--- config.mk ---
export PLATFORM = ihp-sg13g2
export DESIGN_NAME = mem_arbiter
export DESIGN_NICKNAME = d
export VERILOG_FILES = /design/src/rtl/proc_pkg.sv /design/src/rtl/arb_prio2.sv /design/src/rtl/mem_arbiter.sv
export SDC_FILE = /design/constraint.sdc
export NUM_CORES = 1
export LEC_CHECK = 0
export ABC_AREA = 1
export BUFFER_PORTS_ARGS = -buffer_cell sg13g2_buf_2
export CORE_ASPECT_RATIO = 0.75
export CORE_UTILIZATION = 49
export CTS_BUF_LIST = sg13g2_buf_4 sg13g2_buf_8 sg13g2_buf_16
export CTS_CLUSTER_SIZE = 6
export DETAILED_ROUTE_END_ITERATION = 10
export PLACE_DENSITY = 0.87
export SYNTH_ARGS = -nofsm -noshare
export SYNTH_HDL_FRONTEND = slang
export SYNTH_HIERARCHICAL = 1
export SYNTH_SLANG_ARGS = --single-unit
--- constraint.sdc ---
create_clock -name clk_i -period 1.9 [get_ports clk_i]
set_clock_uncertainty 0.2 [all_clocks]
set_input_delay 0.57 -clock clk_i [delete_from_list [all_inputs] [get_ports clk_i]]
set_output_delay 0.57 -clock clk_i [all_outputs]
set_load 0.005 [all_outputs]
--- src/rtl/proc_pkg.sv ---
// Shared definitions for the processor memory subsystem.
//   - Default widths for the program/data memory interface.
//   - Arbiter FSM state encoding and the grant owner encoding
//     (OWN_CPU = port 0, OWN_LDR = port 1), shared by mem_arbiter and arb_prio2.
package proc_pkg;

  localparam int DEF_ADDR_W     = 8;
  localparam int DEF_DATA_W     = 8;
  localparam int DEF_MEM_LAT    = 1;
  localparam int DEF_STARVE_MAX = 4;

  typedef enum logic [1:0] {
    ST_IDLE,
    ST_ISSUE,
    ST_WAIT,
    ST_RESP
  } arb_state_t;

  typedef enum logic {
    OWN_CPU,
    OWN_LDR
  } arb_owner_t;

endpackage

--- src/rtl/arb_prio2.sv ---
// Two-way fixed-priority pick with an anti-starvation override.
//   The CPU wins when both ports request, unless the loader has already been
//   passed over STARVE_MAX consecutive times, in which case the loader wins.
//   The starvation counter only moves on cycles where arbitration is enabled
//   (arbiter in IDLE).
// Ports:
//   clk_i, rst_i  clock, asynchronous active-high reset
//   arb_en        arbitration enabled this cycle (arbiter is idle)
//   cpu_req       CPU request
//   ldr_req       loader request
//   gnt_vld       a grant is made this cycle (combinational)
//   gnt_own       port granted this cycle (combinational, valid with gnt_vld)
module arb_prio2
  import proc_pkg::*;
#(
  parameter int STARVE_MAX = DEF_STARVE_MAX
) (
  input  logic       clk_i,
  input  logic       rst_i,
  input  logic       arb_en,
  input  logic       cpu_req,
  input  logic       ldr_req,
  output logic       gnt_vld,
  output arb_owner_t gnt_own
);

  localparam int            CW      = $clog2(STARVE_MAX + 1);
  localparam logic [CW-1:0] CNT_MAX = CW'(STARVE_MAX);

  logic [CW-1:0] starve_cnt;
  logic          ldr_wins;

  // Saturating increment; the counter is normally cleared by the loader grant
  // before it could pass CNT_MAX, the clamp just keeps it from wrapping.
  function automatic logic [CW-1:0] sat_inc(input logic [CW-1:0] v);
    return (v == CNT_MAX) ? v : v + CW'(1);
  endfunction

  assign ldr_wins = ldr_req && (!cpu_req || (starve_cnt == CNT_MAX));

  always_comb begin
    gnt_vld = arb_en && (cpu_req || ldr_req);
    gnt_own = ldr_wins ? OWN_LDR : OWN_CPU;
  end

  // Counts CPU grants made while the loader is waiting; any idle cycle
  // without a loader request, or a loader grant, restarts the count.
  always_ff @(posedge clk_i or posedge rst_i) begin
    if (rst_i) begin
      starve_cnt <= '0;
    end else if (arb_en) begin
      if (!ldr_req || ldr_wins) begin
        starve_cnt <= '0;
      end else if (gnt_vld) begin
        starve_cnt <= sat_inc(starve_cnt);
      end
    end
  end

endmodule

--- src/rtl/mem_arbiter.sv ---
// Shares the single-port program/data memory between the CPU core (port 0)
// and the loader/debug DMA (port 1). One access is in flight at a time:
//   IDLE -> ISSUE -> (read: WAIT x MEM_LAT) -> RESP -> IDLE
// The granted request (we/addr/wdata) is latched in IDLE, so requester inputs
// may change after the grant without affecting the access. Each port gets a
// one-cycle ack in RESP; read data is held in a per-port register that only
// changes when that port's own read completes.
// Ports:
//   clk_i, rst_i                       clock, asynchronous active-high reset
//   cpu_req_i/we_i/addr_i/wdata_i      CPU request, held until cpu_ack_o
//   cpu_ack_o, cpu_rdata_o             CPU completion pulse and read data
//   ldr_req_i/we_i/addr_i/wdata_i      loader request, held until ldr_ack_o
//   ldr_ack_o, ldr_rdata_o             loader completion pulse and read data
//   mem_en_o/we_o/addr_o/wdata_o       memory command, one cycle per access,
//                                      all zero while mem_en_o is low
//   mem_rdata_i                        memory read data, MEM_LAT cycles after en
//   busy_o                             access in progress (state != IDLE)
//   owner_o                            current/last grantee (0=CPU, 1=loader)
module mem_arbiter
  import proc_pkg::*;
#(
  parameter int ADDR_W     = DEF_ADDR_W,
  parameter int DATA_W     = DEF_DATA_W,
  parameter int MEM_LAT    = DEF_MEM_LAT,
  parameter int STARVE_MAX = DEF_STARVE_MAX
) (
  input  logic              clk_i,
  input  logic              rst_i,
  input  logic              cpu_req_i,
  input  logic              cpu_we_i,
  input  logic [ADDR_W-1:0] cpu_addr_i,
  input  logic [DATA_W-1:0] cpu_wdata_i,
  output logic              cpu_ack_o,
  output logic [DATA_W-1:0] cpu_rdata_o,
  input  logic              ldr_req_i,
  input  logic              ldr_we_i,
  input  logic [ADDR_W-1:0] ldr_addr_i,
  input  logic [DATA_W-1:0] ldr_wdata_i,
  output logic              ldr_ack_o,
  output logic [DATA_W-1:0] ldr_rdata_o,
  output logic              mem_en_o,
  output logic              mem_we_o,
  output logic [ADDR_W-1:0] mem_addr_o,
  output logic [DATA_W-1:0] mem_wdata_o,
  input  logic [DATA_W-1:0] mem_rdata_i,
  output logic              busy_o,
  output logic              owner_o
);

  // Latency counter is loaded with MEM_LAT-1 and counts down to zero.
  localparam int            LW       = (MEM_LAT > 1) ? $clog2(MEM_LAT) : 1;
  localparam logic [LW-1:0] LAT_LOAD = LW'(MEM_LAT - 1);

  arb_state_t        state;
  arb_owner_t        owner;
  logic              we_q;
  logic              mem_en_q;
  logic              cpu_ack_q;
  logic              ldr_ack_q;
  logic [LW-1:0]     lat_cnt;
  logic [ADDR_W-1:0] addr_q;
  logic [DATA_W-1:0] wdata_q;
  logic [DATA_W-1:0] cpu_rdata_q;
  logic [DATA_W-1:0] ldr_rdata_q;

  logic              arb_en;
  logic              gnt_vld;
  arb_owner_t        gnt_own;
  logic              sel_we;

  assign arb_en = (state == ST_IDLE);
  assign sel_we = (gnt_own == OWN_LDR) ? ldr_we_i : cpu_we_i;

  arb_prio2 #(
    .STARVE_MAX (STARVE_MAX)
  ) u_prio (
    .clk_i   (clk_i),
    .rst_i   (rst_i),
    .arb_en  (arb_en),
    .cpu_req (cpu_req_i),
    .ldr_req (ldr_req_i),
    .gnt_vld (gnt_vld),
    .gnt_own (gnt_own)
  );

  // Address and write data of the granted port. These are only observed
  // through the gated memory outputs, so they carry no reset.
  always_ff @(posedge clk_i) begin
    if (arb_en && gnt_vld) begin
      if (gnt_own == OWN_LDR) begin
        addr_q  <= ldr_addr_i;
        wdata_q <= ldr_wdata_i;
      end else begin
        addr_q  <= cpu_addr_i;
        wdata_q <= cpu_wdata_i;
      end
    end
  end

  // Access sequencer. mem_en_q and the acks are registered one state ahead,
  // so mem_en is high exactly in ISSUE and the ack exactly in RESP.
  // Reset drops everything at once, abandoning any access in flight.
  always_ff @(posedge clk_i or posedge rst_i) begin
    if (rst_i) begin
      state       <= ST_IDLE;
      owner       <= OWN_CPU;
      we_q        <= 1'b0;
      mem_en_q    <= 1'b0;
      cpu_ack_q   <= 1'b0;
      ldr_ack_q   <= 1'b0;
      lat_cnt     <= '0;
      cpu_rdata_q <= '0;
      ldr_rdata_q <= '0;
    end else begin
      mem_en_q  <= 1'b0;
      cpu_ack_q <= 1'b0;
      ldr_ack_q <= 1'b0;
      case (state)
        ST_IDLE: begin
          if (gnt_vld) begin
            owner    <= gnt_own;
            we_q     <= sel_we;
            mem_en_q <= 1'b1;
            state    <= ST_ISSUE;
          end
        end
        ST_ISSUE: begin
          if (we_q) begin
            cpu_ack_q <= (owner == OWN_CPU);
            ldr_ack_q <= (owner == OWN_LDR);
            state     <= ST_RESP;
          end else begin
            lat_cnt <= LAT_LOAD;
            state   <= ST_WAIT;
          end
        end
        ST_WAIT: begin
          if (lat_cnt == '0) begin
            // Read data lands in the owner's register only.
            if (owner == OWN_LDR) begin
              ldr_rdata_q <= mem_rdata_i;
              ldr_ack_q   <= 1'b1;
            end else begin
              cpu_rdata_q <= mem_rdata_i;
              cpu_ack_q   <= 1'b1;
            end
            state <= ST_RESP;
          end else begin
            lat_cnt <= lat_cnt - LW'(1);
          end
        end
        ST_RESP: begin
          state <= ST_IDLE;
        end
        default: begin
          state <= ST_IDLE;
        end
      endcase
    end
  end

  assign mem_en_o    = mem_en_q;
  assign mem_we_o    = mem_en_q & we_q;
  assign mem_addr_o  = mem_en_q ? addr_q  : '0;
  assign mem_wdata_o = mem_en_q ? wdata_q : '0;

  assign cpu_ack_o   = cpu_ack_q;
  assign ldr_ack_o   = ldr_ack_q;
  assign cpu_rdata_o = cpu_rdata_q;
  assign ldr_rdata_o = ldr_rdata_q;
  assign busy_o      = (state != ST_IDLE);
  assign owner_o     = (owner == OWN_LDR);

endmodule

==> results.json, run 1 <==
{
  "avgSynthCellArea_sq_um": 13.8,
  "instances_no_fill": 401,
  "grt_pass1_wl_mm": 12.7,
  "report.final.slew_viol_count": 0,
  "grt_setup_unrepaired": "false",
  "cts_max_level": 3,
  "p_leak_nw": 200,
  "taps": 0,
  "syn_to_final_growth_pct": 27.6,
  "dieArea_sq_um": 15400,
  "final_common_cell": "nand2_1",
  "drv_cap": 0,
  "worstSetupEndpointType": "output port",
  "max-slew-margin-rel": 0.864,
  "cts-root-buf": "buf_4",
  "die_w_um": 138,
  "finalSetupViolCount": 0,
  "layout_common_cells": "165 x nand2_1, 83 x buf_2, 42 x dfrbpq_1",
  "start_util": 0.502,
  "post_cts_resized": 0,
  "synth_top_area_frac": 0.531,
  "via_count": 1943,
  "arrival_ps": 870,
  "gr-total-overflow": 0,
  "critical-path-max-stage-delay_ps": 260,
  "min_path_cells": 2,
  "synth_top_area_cell": "dfrbpq_1",
  "io_buffers": 83,
  "grt_max_degree": 9,
  "path_class": "reg -> out",
  "place.gp.congestion": 0.562,
  "finalInstanceArea_sq_um": 4950,
  "ys_warn_count": 4,
  "rr_worst_depth": 8,
  "wl_per_cell_um": 19.8,
  "period_needed_ps": 1640,
  "seq_area_frac_synth": 0.531,
  "ys_seq_elements": 42,
  "antenna_left": 0,
  "path_clk_slew_ps": 40,
  "wirelength_mm": 7.94,
  "netlist_area_sq_um": 3880,
  "dp_hpwl_mm": 6.64,
  "cts_hold_buf": 0,
  "slowest_stage": "dfrbpq_1",
  "dr.pass1.iters": 4,
  "crit_family": "buffers and inverters",
  "synthCells": 281,
  "core-area_sq_um": 7730,
  "globalRouteTotalUtil": 0.0728,
  "ys_types": 20,
  "placed_cell_area_sq_um": 4780,
  "synth_comb_area_leader": "simple AND/OR/NAND/NOR gates",
  "cp-start-kind": "flop",
  "core.rowCount": 20,
  "synth_compound_area_frac": 0.0159,
  "clk_path_buf_depth": 2,
  "fin_util": 0.640,
  "drv_fanout": 0,
  "cts.sinks": 42,
  "hold_viol": 0,
  "status": "completed",
  "muxShareOfSynthArea": 0,
  "worstHoldPathType": "reg -> reg",
  "cts_setup_buffers": 0,
  "drt-vias-per-instance": 4.85,
  "yosys-top-cells-area": "dfrbpq_1 53%, nand2_1 31%, inv_1 4.1%",
  "crit_buf_inv": 3,
  "period_share": 0.861,
  "synth-simple-area-share": 0.372,
  "drc": 0,
  "insertion_delay_ps": 220,
  "dp_cells": 386,
  "first_global_vias": 2074,
  "antenna_found_initial": 0,
  "fmax_ghz": 0.611,
  "yosys.area_share.xor_xnor": 0.00749,
  "whs_ps": 89.3,
  "worstMarginPinSlew_ps": 342,
  "cts_tree": "built",
  "ios": 84,
  "diodes": 0,
  "tns_ps": 0,
  "die_h_um": 112,
  "drt-initial-drc-count": 119,
  "ir_drop_uv": 3720,
  "layout-drive-gt1-share": 0.257,
  "worstPathRequired_ps": 1130,
  "fin_nets": 443,
  "crit_path_cell_trace": "nor2_2 > buf_1 > inv_1 > buf_2",
  "cp.depth": 4,
  "critPathMaxFanout": 7,
  "p_per_area_nw_per_um2": 628,
  "regToRegSetupSlack_ps": 430,
  "cts_buffers": 9
}
-- kinds of logic (layout without fill, tap and decap cells) --
kind of cell,after synthesis,in the layout
AO/OA/AOI/OAI,6,6
buffers and inverters,40,145
flip-flops,42,42
AND/OR/NAND/NOR,190,190
XOR/XNOR,2,2
other,1,16
-- state kept, by name, summed over array words and instances, names as in the netlist --
| name | cells |
|---|---|
| state | 2 |
| owner_o | 1 |
| ldr_rdata_o | 8 |
| addr_q | 8 |
| cpu_ack_o | 1 |
| wdata_q | 8 |
| we_q | 1 |
| ldr_ack_o | 1 |
| cpu_rdata_o | 8 |
| mem_en_o | 1 |
| u_prio/starve_cnt | 3 |
-- through the flow --
step	setup slack [ps]	total power [mW]
2_1_floorplan	374	2.38
3_3_place_gp	202	2.69
3_5_place_dp	156	2.74
4_1_cts	249	3.13
5_1_grt	160	3.29
6_report	265	3.10
-- area by class of cell --
type / instances / area [sq um]
clock buffer: 9 / 131
tie: 16 / 116
inverter: 30 / 165
clock inverter: 6 / 32.7
fill: 411 / 2780
multi-input combinational: 198 / 1530
sequential: 42 / 2060
timing repair buffer: 100 / 909
-- worst reg2reg max path: cells and delay by family (launching register included) --
kind                   cells  stage delay, ps
AOI/OAI and AO/OA          1             120
and+or+nand+nor            4             470
DFF                        1             260
buffers and inverters      3             310
-- per-layer routing --
metal | track usage | vias up | wire, um
Metal1 | - | 1097 | -
Metal2 | 0.193 | 822 | 4530
Metal3 | 0.110 | 24 | 3290
Metal4 | 0 | 0 | 119
Metal5 | 0 | - | 0
-- synthesized netlist by cell type --
library cell and n:
nand2_2 3, nor3_2 2, buf_1 4, xnor2_1 2
nand4_1 1, dfrbpq_1 42, a21oi_2 1, a22oi_1 1
nand3_1 11, nand2b_1 1, nand2_1 165, nor2_1 3
buf_8 2, a21oi_1 4, buf_2 4, nor2_2 2
inv_1 29, tiehi 1, nor3_1 2, inv_2 1
-- power by group --
part           switching (mW)  internal [mW]  total [mW]
sequential              0.161           1.76        1.92
clock                   0.199          0.183       0.383
combinational           0.437          0.364       0.801
total                   0.797           2.31        3.10
-- worst paths after layout --
| path | to | from |
|---|---|---|
| max | busy_o | state[0] |
| max in group asynchronous | ldr_rdata_o[0] | rst_i |
| max reg2reg | wdata_q[3] | state[0] |
| min reg2reg | cpu_rdata_o[2] | cpu_rdata_o[2] |
| min in group asynchronous | u_prio/starve_cnt[2] | rst_i |
| min | cpu_rdata_o[2] | cpu_rdata_o[2] |
Power figures use the tool's default switching activity.
==> run 2: changes to the inputs <==
--- a/config.mk
+++ b/config.mk
@@ -9,7 +9,7 @@
 export BUFFER_PORTS_ARGS = -buffer_cell sg13g2_buf_2
 export CORE_ASPECT_RATIO = 0.75
 export CORE_UTILIZATION = 49
-export CTS_BUF_LIST = sg13g2_buf_4 sg13g2_buf_8 sg13g2_buf_16
+export CTS_BUF_LIST = sg13g2_buf_8
 export CTS_CLUSTER_SIZE = 6
 export DETAILED_ROUTE_END_ITERATION = 10
 export PLACE_DENSITY = 0.87
==> run 2 against run 1 <==
Wire length up 0.43%. Via count up 1.1%. Maximum frequency up 2.0%. Register-to-register slack worse by 20 ps. Final area up 1.7%. Worst setup slack better by 32 ps. First-iteration DRC count down 41%. Critical path type is now in -> reg.
==> results.json, run 2 (synthesized netlist as in run 1, its figures left out) <==
{
  "status": "completed",
  "p_sw_frac": 0.250,
  "period_share": 0.844,
  "hold_viol": 0,
  "via_count": 1965,
  "antenna_left": 0,
  "critPathMaxFanout": 8,
  "post_cts_resized": 0,
  "cp-start-kind": "primary input",
  "worstPathRequired_ps": 1750,
  "die_w_um": 138,
  "drv_cap": 0,
  "period_needed_ps": 1600,
  "tns_ps": 0,
  "p_int_mw": 2.49,
  "drt-initial-drc-count": 70,
  "worstSetupEndpointType": "flop",
  "wirelength_mm": 7.97,
  "cts_tree": "built",
  "insertion_delay_ps": 160,
  "clkPwrFrac": 0.175,
  "place_ws_ps": 156,
  "wl_metal2_mm": 4.55,
  "globalRouteTotalUtil": 0.0728,
  "clk_path_buf_depth": 2,
  "metal3WireLength_mm": 3.35,
  "place.gp.congestion": 0.562,
  "taps": 0,
  "crit_path_cell_trace": "buf_2 > inv_1 > a21oi_1 > inv_1 > nor3_2 > buf_8 > nand2_1 > nand2_1",
  "final_common_cell": "nand2_1",
  "drv_fanout": 0,
  "cts-root-buf": "buf_8",
  "grt_max_degree": 9,
  "path_clk_slew_ps": 30,
  "setup_slack_ps": 296,
  "grt_pass1_wl_mm": 12.7,
  "highest_layer": "Metal4",
  "power_frac_seq": 0.582,
  "worstMarginPinSlew_ps": 366,
  "drt-vias-per-instance": 4.90,
  "cts_hold_buf": 0,
  "report.final.slew_viol_count": 0,
  "critical-path-max-stage-delay_ps": 300,
  "wl_metal4_um": 70,
  "first_global_vias": 2062,
  "core-area_sq_um": 7730,
  "diodes": 0,
  "worstHoldPathType": "reg -> reg",
  "cts.sinks": 42,
  "fin_nets": 443,
  "fmax_ghz": 0.623,
  "fin_util": 0.650,
  "pwr-share-comb": 0.243,
  "switchingPower_uw": 828,
  "finalSetupViolCount": 0,
  "ios": 84,
  "antenna_found_initial": 0,
  "io_buffers": 83,
  "path_class": "in -> reg",
  "cts_buffers": 9,
  "gr-total-overflow": 0,
  "die_h_um": 112,
  "layout-drive-gt1-share": 0.257,
  "dieArea_sq_um": 15400,
  "layout_common_cells": "165 x nand2_1, 83 x buf_2, 42 x dfrbpq_1",
  "wl_per_cell_um": 19.9,
  "cts_setup_buffers": 0,
  "max-slew-margin-rel": 0.854,
  "ir_drop_uv": 6640,
  "p_per_area_nw_per_um2": 659,
  "p_leak_nw": 199,
  "dr.pass1.iters": 4,
  "power_mw": 3.31,
  "grt_setup_unrepaired": "false",
  "drc": 0,
  "start_util": 0.502,
  "syn_to_final_growth_pct": 29.7,
  "dp_hpwl_mm": 6.64,
  "slowest_stage": "nor3_2",
  "core.rowCount": 20,
  "arrival_ps": 1450,
  "cts_max_level": 3
}
==> run 2: changes by cell type in the layout (fill, tap and decap cells not counted) <==
cell,delta
buf_8,+9
buf_4,-9
==> run 2: cell type report <==
type | count | area [sq um]
Clock buffer | 9 | 212
Clock inverter | 6 | 32.7
Fill cell | 398 | 2700
Inverter | 30 | 165
Multi-Input combinational cell | 198 | 1530
Sequential cell | 42 | 2060
Tie cell | 16 | 116
Timing Repair Buffer | 100 | 909
==> run 2: worst max-delay path: cells and delay by family <==
kind	cells	cell delay (ps)
AOI/OAI and AO/OA	1	120
buffers and inverters	4	350
and+or+nand+nor	3	410
==> run 2: metrics by stage <==
stage	std cells	hold WS (ps)	instance area [sq um]
after floorplan	296	71.5	3990
after global placement	386	75.1	4780
after detailed placement	386	76.8	4780
after CTS	401	85.3	5030
after global routing	401	105	5030
final	401	84.1	5030
==> run 2: per-layer routing <==
layer,up-vias,global-route usage
Metal4,0,0
Metal3,24,0.111
Metal1,1097,-
Metal5,-,0
Metal2,844,0.193
==> run 2: worst paths after layout <==
check	start	to	slack, ps	cells after the start
max in group asynchronous	rst_i	ldr_rdata_o[0]	710	3
min reg2reg	cpu_rdata_o[2]	cpu_rdata_o[2]	80	2
min in group asynchronous	rst_i	u_prio/starve_cnt[2]	460	2
min	cpu_rdata_o[2]	cpu_rdata_o[2]	80	2
max reg2reg	state[0]	wdata_q[4]	410	8
max	ldr_req_i	wdata_q[4]	300	8
==> run 2: power by group through the flow <==
stage	Combinational [mW]	Sequential, mW	Clock (mW)
final	0.805	1.93	0.581
after global routing	0.916	1.97	0.621
after CTS	0.816	1.93	0.591
after detailed placement	0.802	1.94	0
after global placement	0.767	1.92	0
after floorplan	0.487	1.89	0
==> run 3: changes to the inputs <==
==> constraint.sdc (replaced) <==
create_clock -name clk_i -period 1.62 [get_ports clk_i]
set_clock_uncertainty 0.2 [all_clocks]
set_input_delay 0.486 -clock clk_i [delete_from_list [all_inputs] [get_ports clk_i]]
set_output_delay 0.486 -clock clk_i [all_outputs]
set_load 0.005 [all_outputs]
==> run 3 against run 2 <==
Hold slack gained 2.2 ps. Non-clock buffer count is the same. Worst setup slack lost 170 ps. Register-to-register slack lost 220 ps. First-iteration DRC count grew 7.1%. Final cell count is the same. Die area is the same. Sequential share of layout area is essentially flat. Largest cell class unchanged.
==> results.json, run 3 (synthesized netlist as in run 1, its figures left out) <==
{
  "die_h_um": 112,
  "place.gp.congestion": 0.561,
  "layout_common_cells": "165 x nand2_1, 90 x buf_2, 42 x dfrbpq_1",
  "post_cts_resized": 0,
  "cts.sinks": 42,
  "grt_pass1_wl_mm": 12.9,
  "syn_to_final_growth_pct": 29.6,
  "ir_drop_uv": 18000,
  "ios": 84,
  "antenna_left": 0,
  "p_per_area_nw_per_um2": 773,
  "rr_worst_depth": 8,
  "arrival_ps": 800,
  "die_w_um": 138,
  "grt_setup_unrepaired": "false",
  "cts_tree": "built",
  "cts-root-buf": "buf_8",
  "dieArea_sq_um": 15400,
  "max-slew-margin-rel": 0.871,
  "period_needed_ps": 1490,
  "fin_nets": 443,
  "io_buffers": 83,
  "fmax_ghz": 0.671,
  "drv_cap": 0,
  "final_common_cell": "nand2_1",
  "grt_max_degree": 9,
  "clk_path_buf_depth": 2,
  "cts_max_level": 3,
  "diodes": 0,
  "period_share": 0.920,
  "critPathMaxFanout": 7,
  "layout-drive-gt1-share": 0.272,
  "path_class": "reg -> out",
  "min_path_cells": 2,
  "cp-start-kind": "flop",
  "start_util": 0.502,
  "drv_fanout": 0,
  "wl_per_cell_um": 20.3,
  "cts_buffers": 9,
  "dr.pass1.iters": 4,
  "core-area_sq_um": 7730,
  "cts_hold_buf": 0,
  "tns_ps": 0,
  "p_leak_nw": 197,
  "drc": 0,
  "first_global_vias": 2087,
  "hold_viol": 0,
  "worstSetupEndpointType": "output port",
  "core.rowCount": 20,
  "finalSetupViolCount": 0,
  "power_mw": 3.88,
  "report.final.slew_viol_count": 0,
  "drt-initial-drc-count": 75,
  "taps": 0,
  "antenna_found_initial": 0,
  "dp_hpwl_mm": 6.71,
  "worstMarginPinSlew_ps": 323,
  "wirelength_mm": 8.12,
  "status": "completed",
  "worstPathRequired_ps": 930,
  "worstHoldPathType": "reg -> reg",
  "cts_setup_buffers": 0,
  "drt-vias-per-instance": 4.96,
  "insertion_delay_ps": 170,
  "via_count": 1990,
  "path_clk_slew_ps": 30,
  "gr-total-overflow": 0,
  "globalRouteTotalUtil": 0.0741
}
==> run 3: worst max-delay path, cell delays in order (launching register included) <==
cell and delay (ps):
dfrbpq_1 250, nor2_2 80, buf_1 170, inv_1 60, buf_2 80
==> run 3: path summary, 6_finish.rpt <==
check / from / to / slack, ps
worst max-delay path: state[0] / busy_o / 130
worst min-delay path: cpu_rdata_o[2] / cpu_rdata_o[2] / 90
worst max register to register: state[0] / wdata_q[4] / 190
worst min register to register: cpu_rdata_o[2] / cpu_rdata_o[2] / 90
max in group asynchronous: rst_i / cpu_rdata_o[5] / 490
min in group asynchronous: rst_i / u_prio/starve_cnt[1] / 370
==> run 3: stage by stage <==
step	utilization	cell area (sq um)	instances	worst slack, ps	hold slack, ps
6_report	0.650	5020	401	130	86.3
2_1_floorplan	-	3990	296	178	71.5
3_5_place_dp	0.618	4780	386	-29.9	79.4
5_1_grt	0.650	5020	401	42.3	99.8
3_3_place_gp	0.618	4780	386	37.6	74.4
4_1_cts	0.650	5020	401	123	89.6
==> run 3: cell type report <==
type / instances / area, sq um
clock inverter: 6 / 32.7
timing repair buffer: 100 / 905
fill: 408 / 2710
clock buffer: 9 / 212
tie: 16 / 116
inverter: 30 / 165
multi-input combinational: 198 / 1530
sequential: 42 / 2060
==> run 3: power breakdown <==
| part | total, mW | internal (mW) | switching (mW) |
|---|---|---|---|
| sequential | 2.25 | 2.07 | 0.185 |
| combinational | 0.937 | 0.420 | 0.517 |
| clock | 0.691 | 0.419 | 0.272 |
==> run 3: layer usage <==
layer   vias up  share of wire  wire length [um]  global-route usage
Metal1     1096              -                 -                   -
Metal2      861           0.56              4530               0.197
Metal3       33           0.42              3420               0.112
Metal4        0          0.021               173                   0
Metal5        -              0                 0                   0
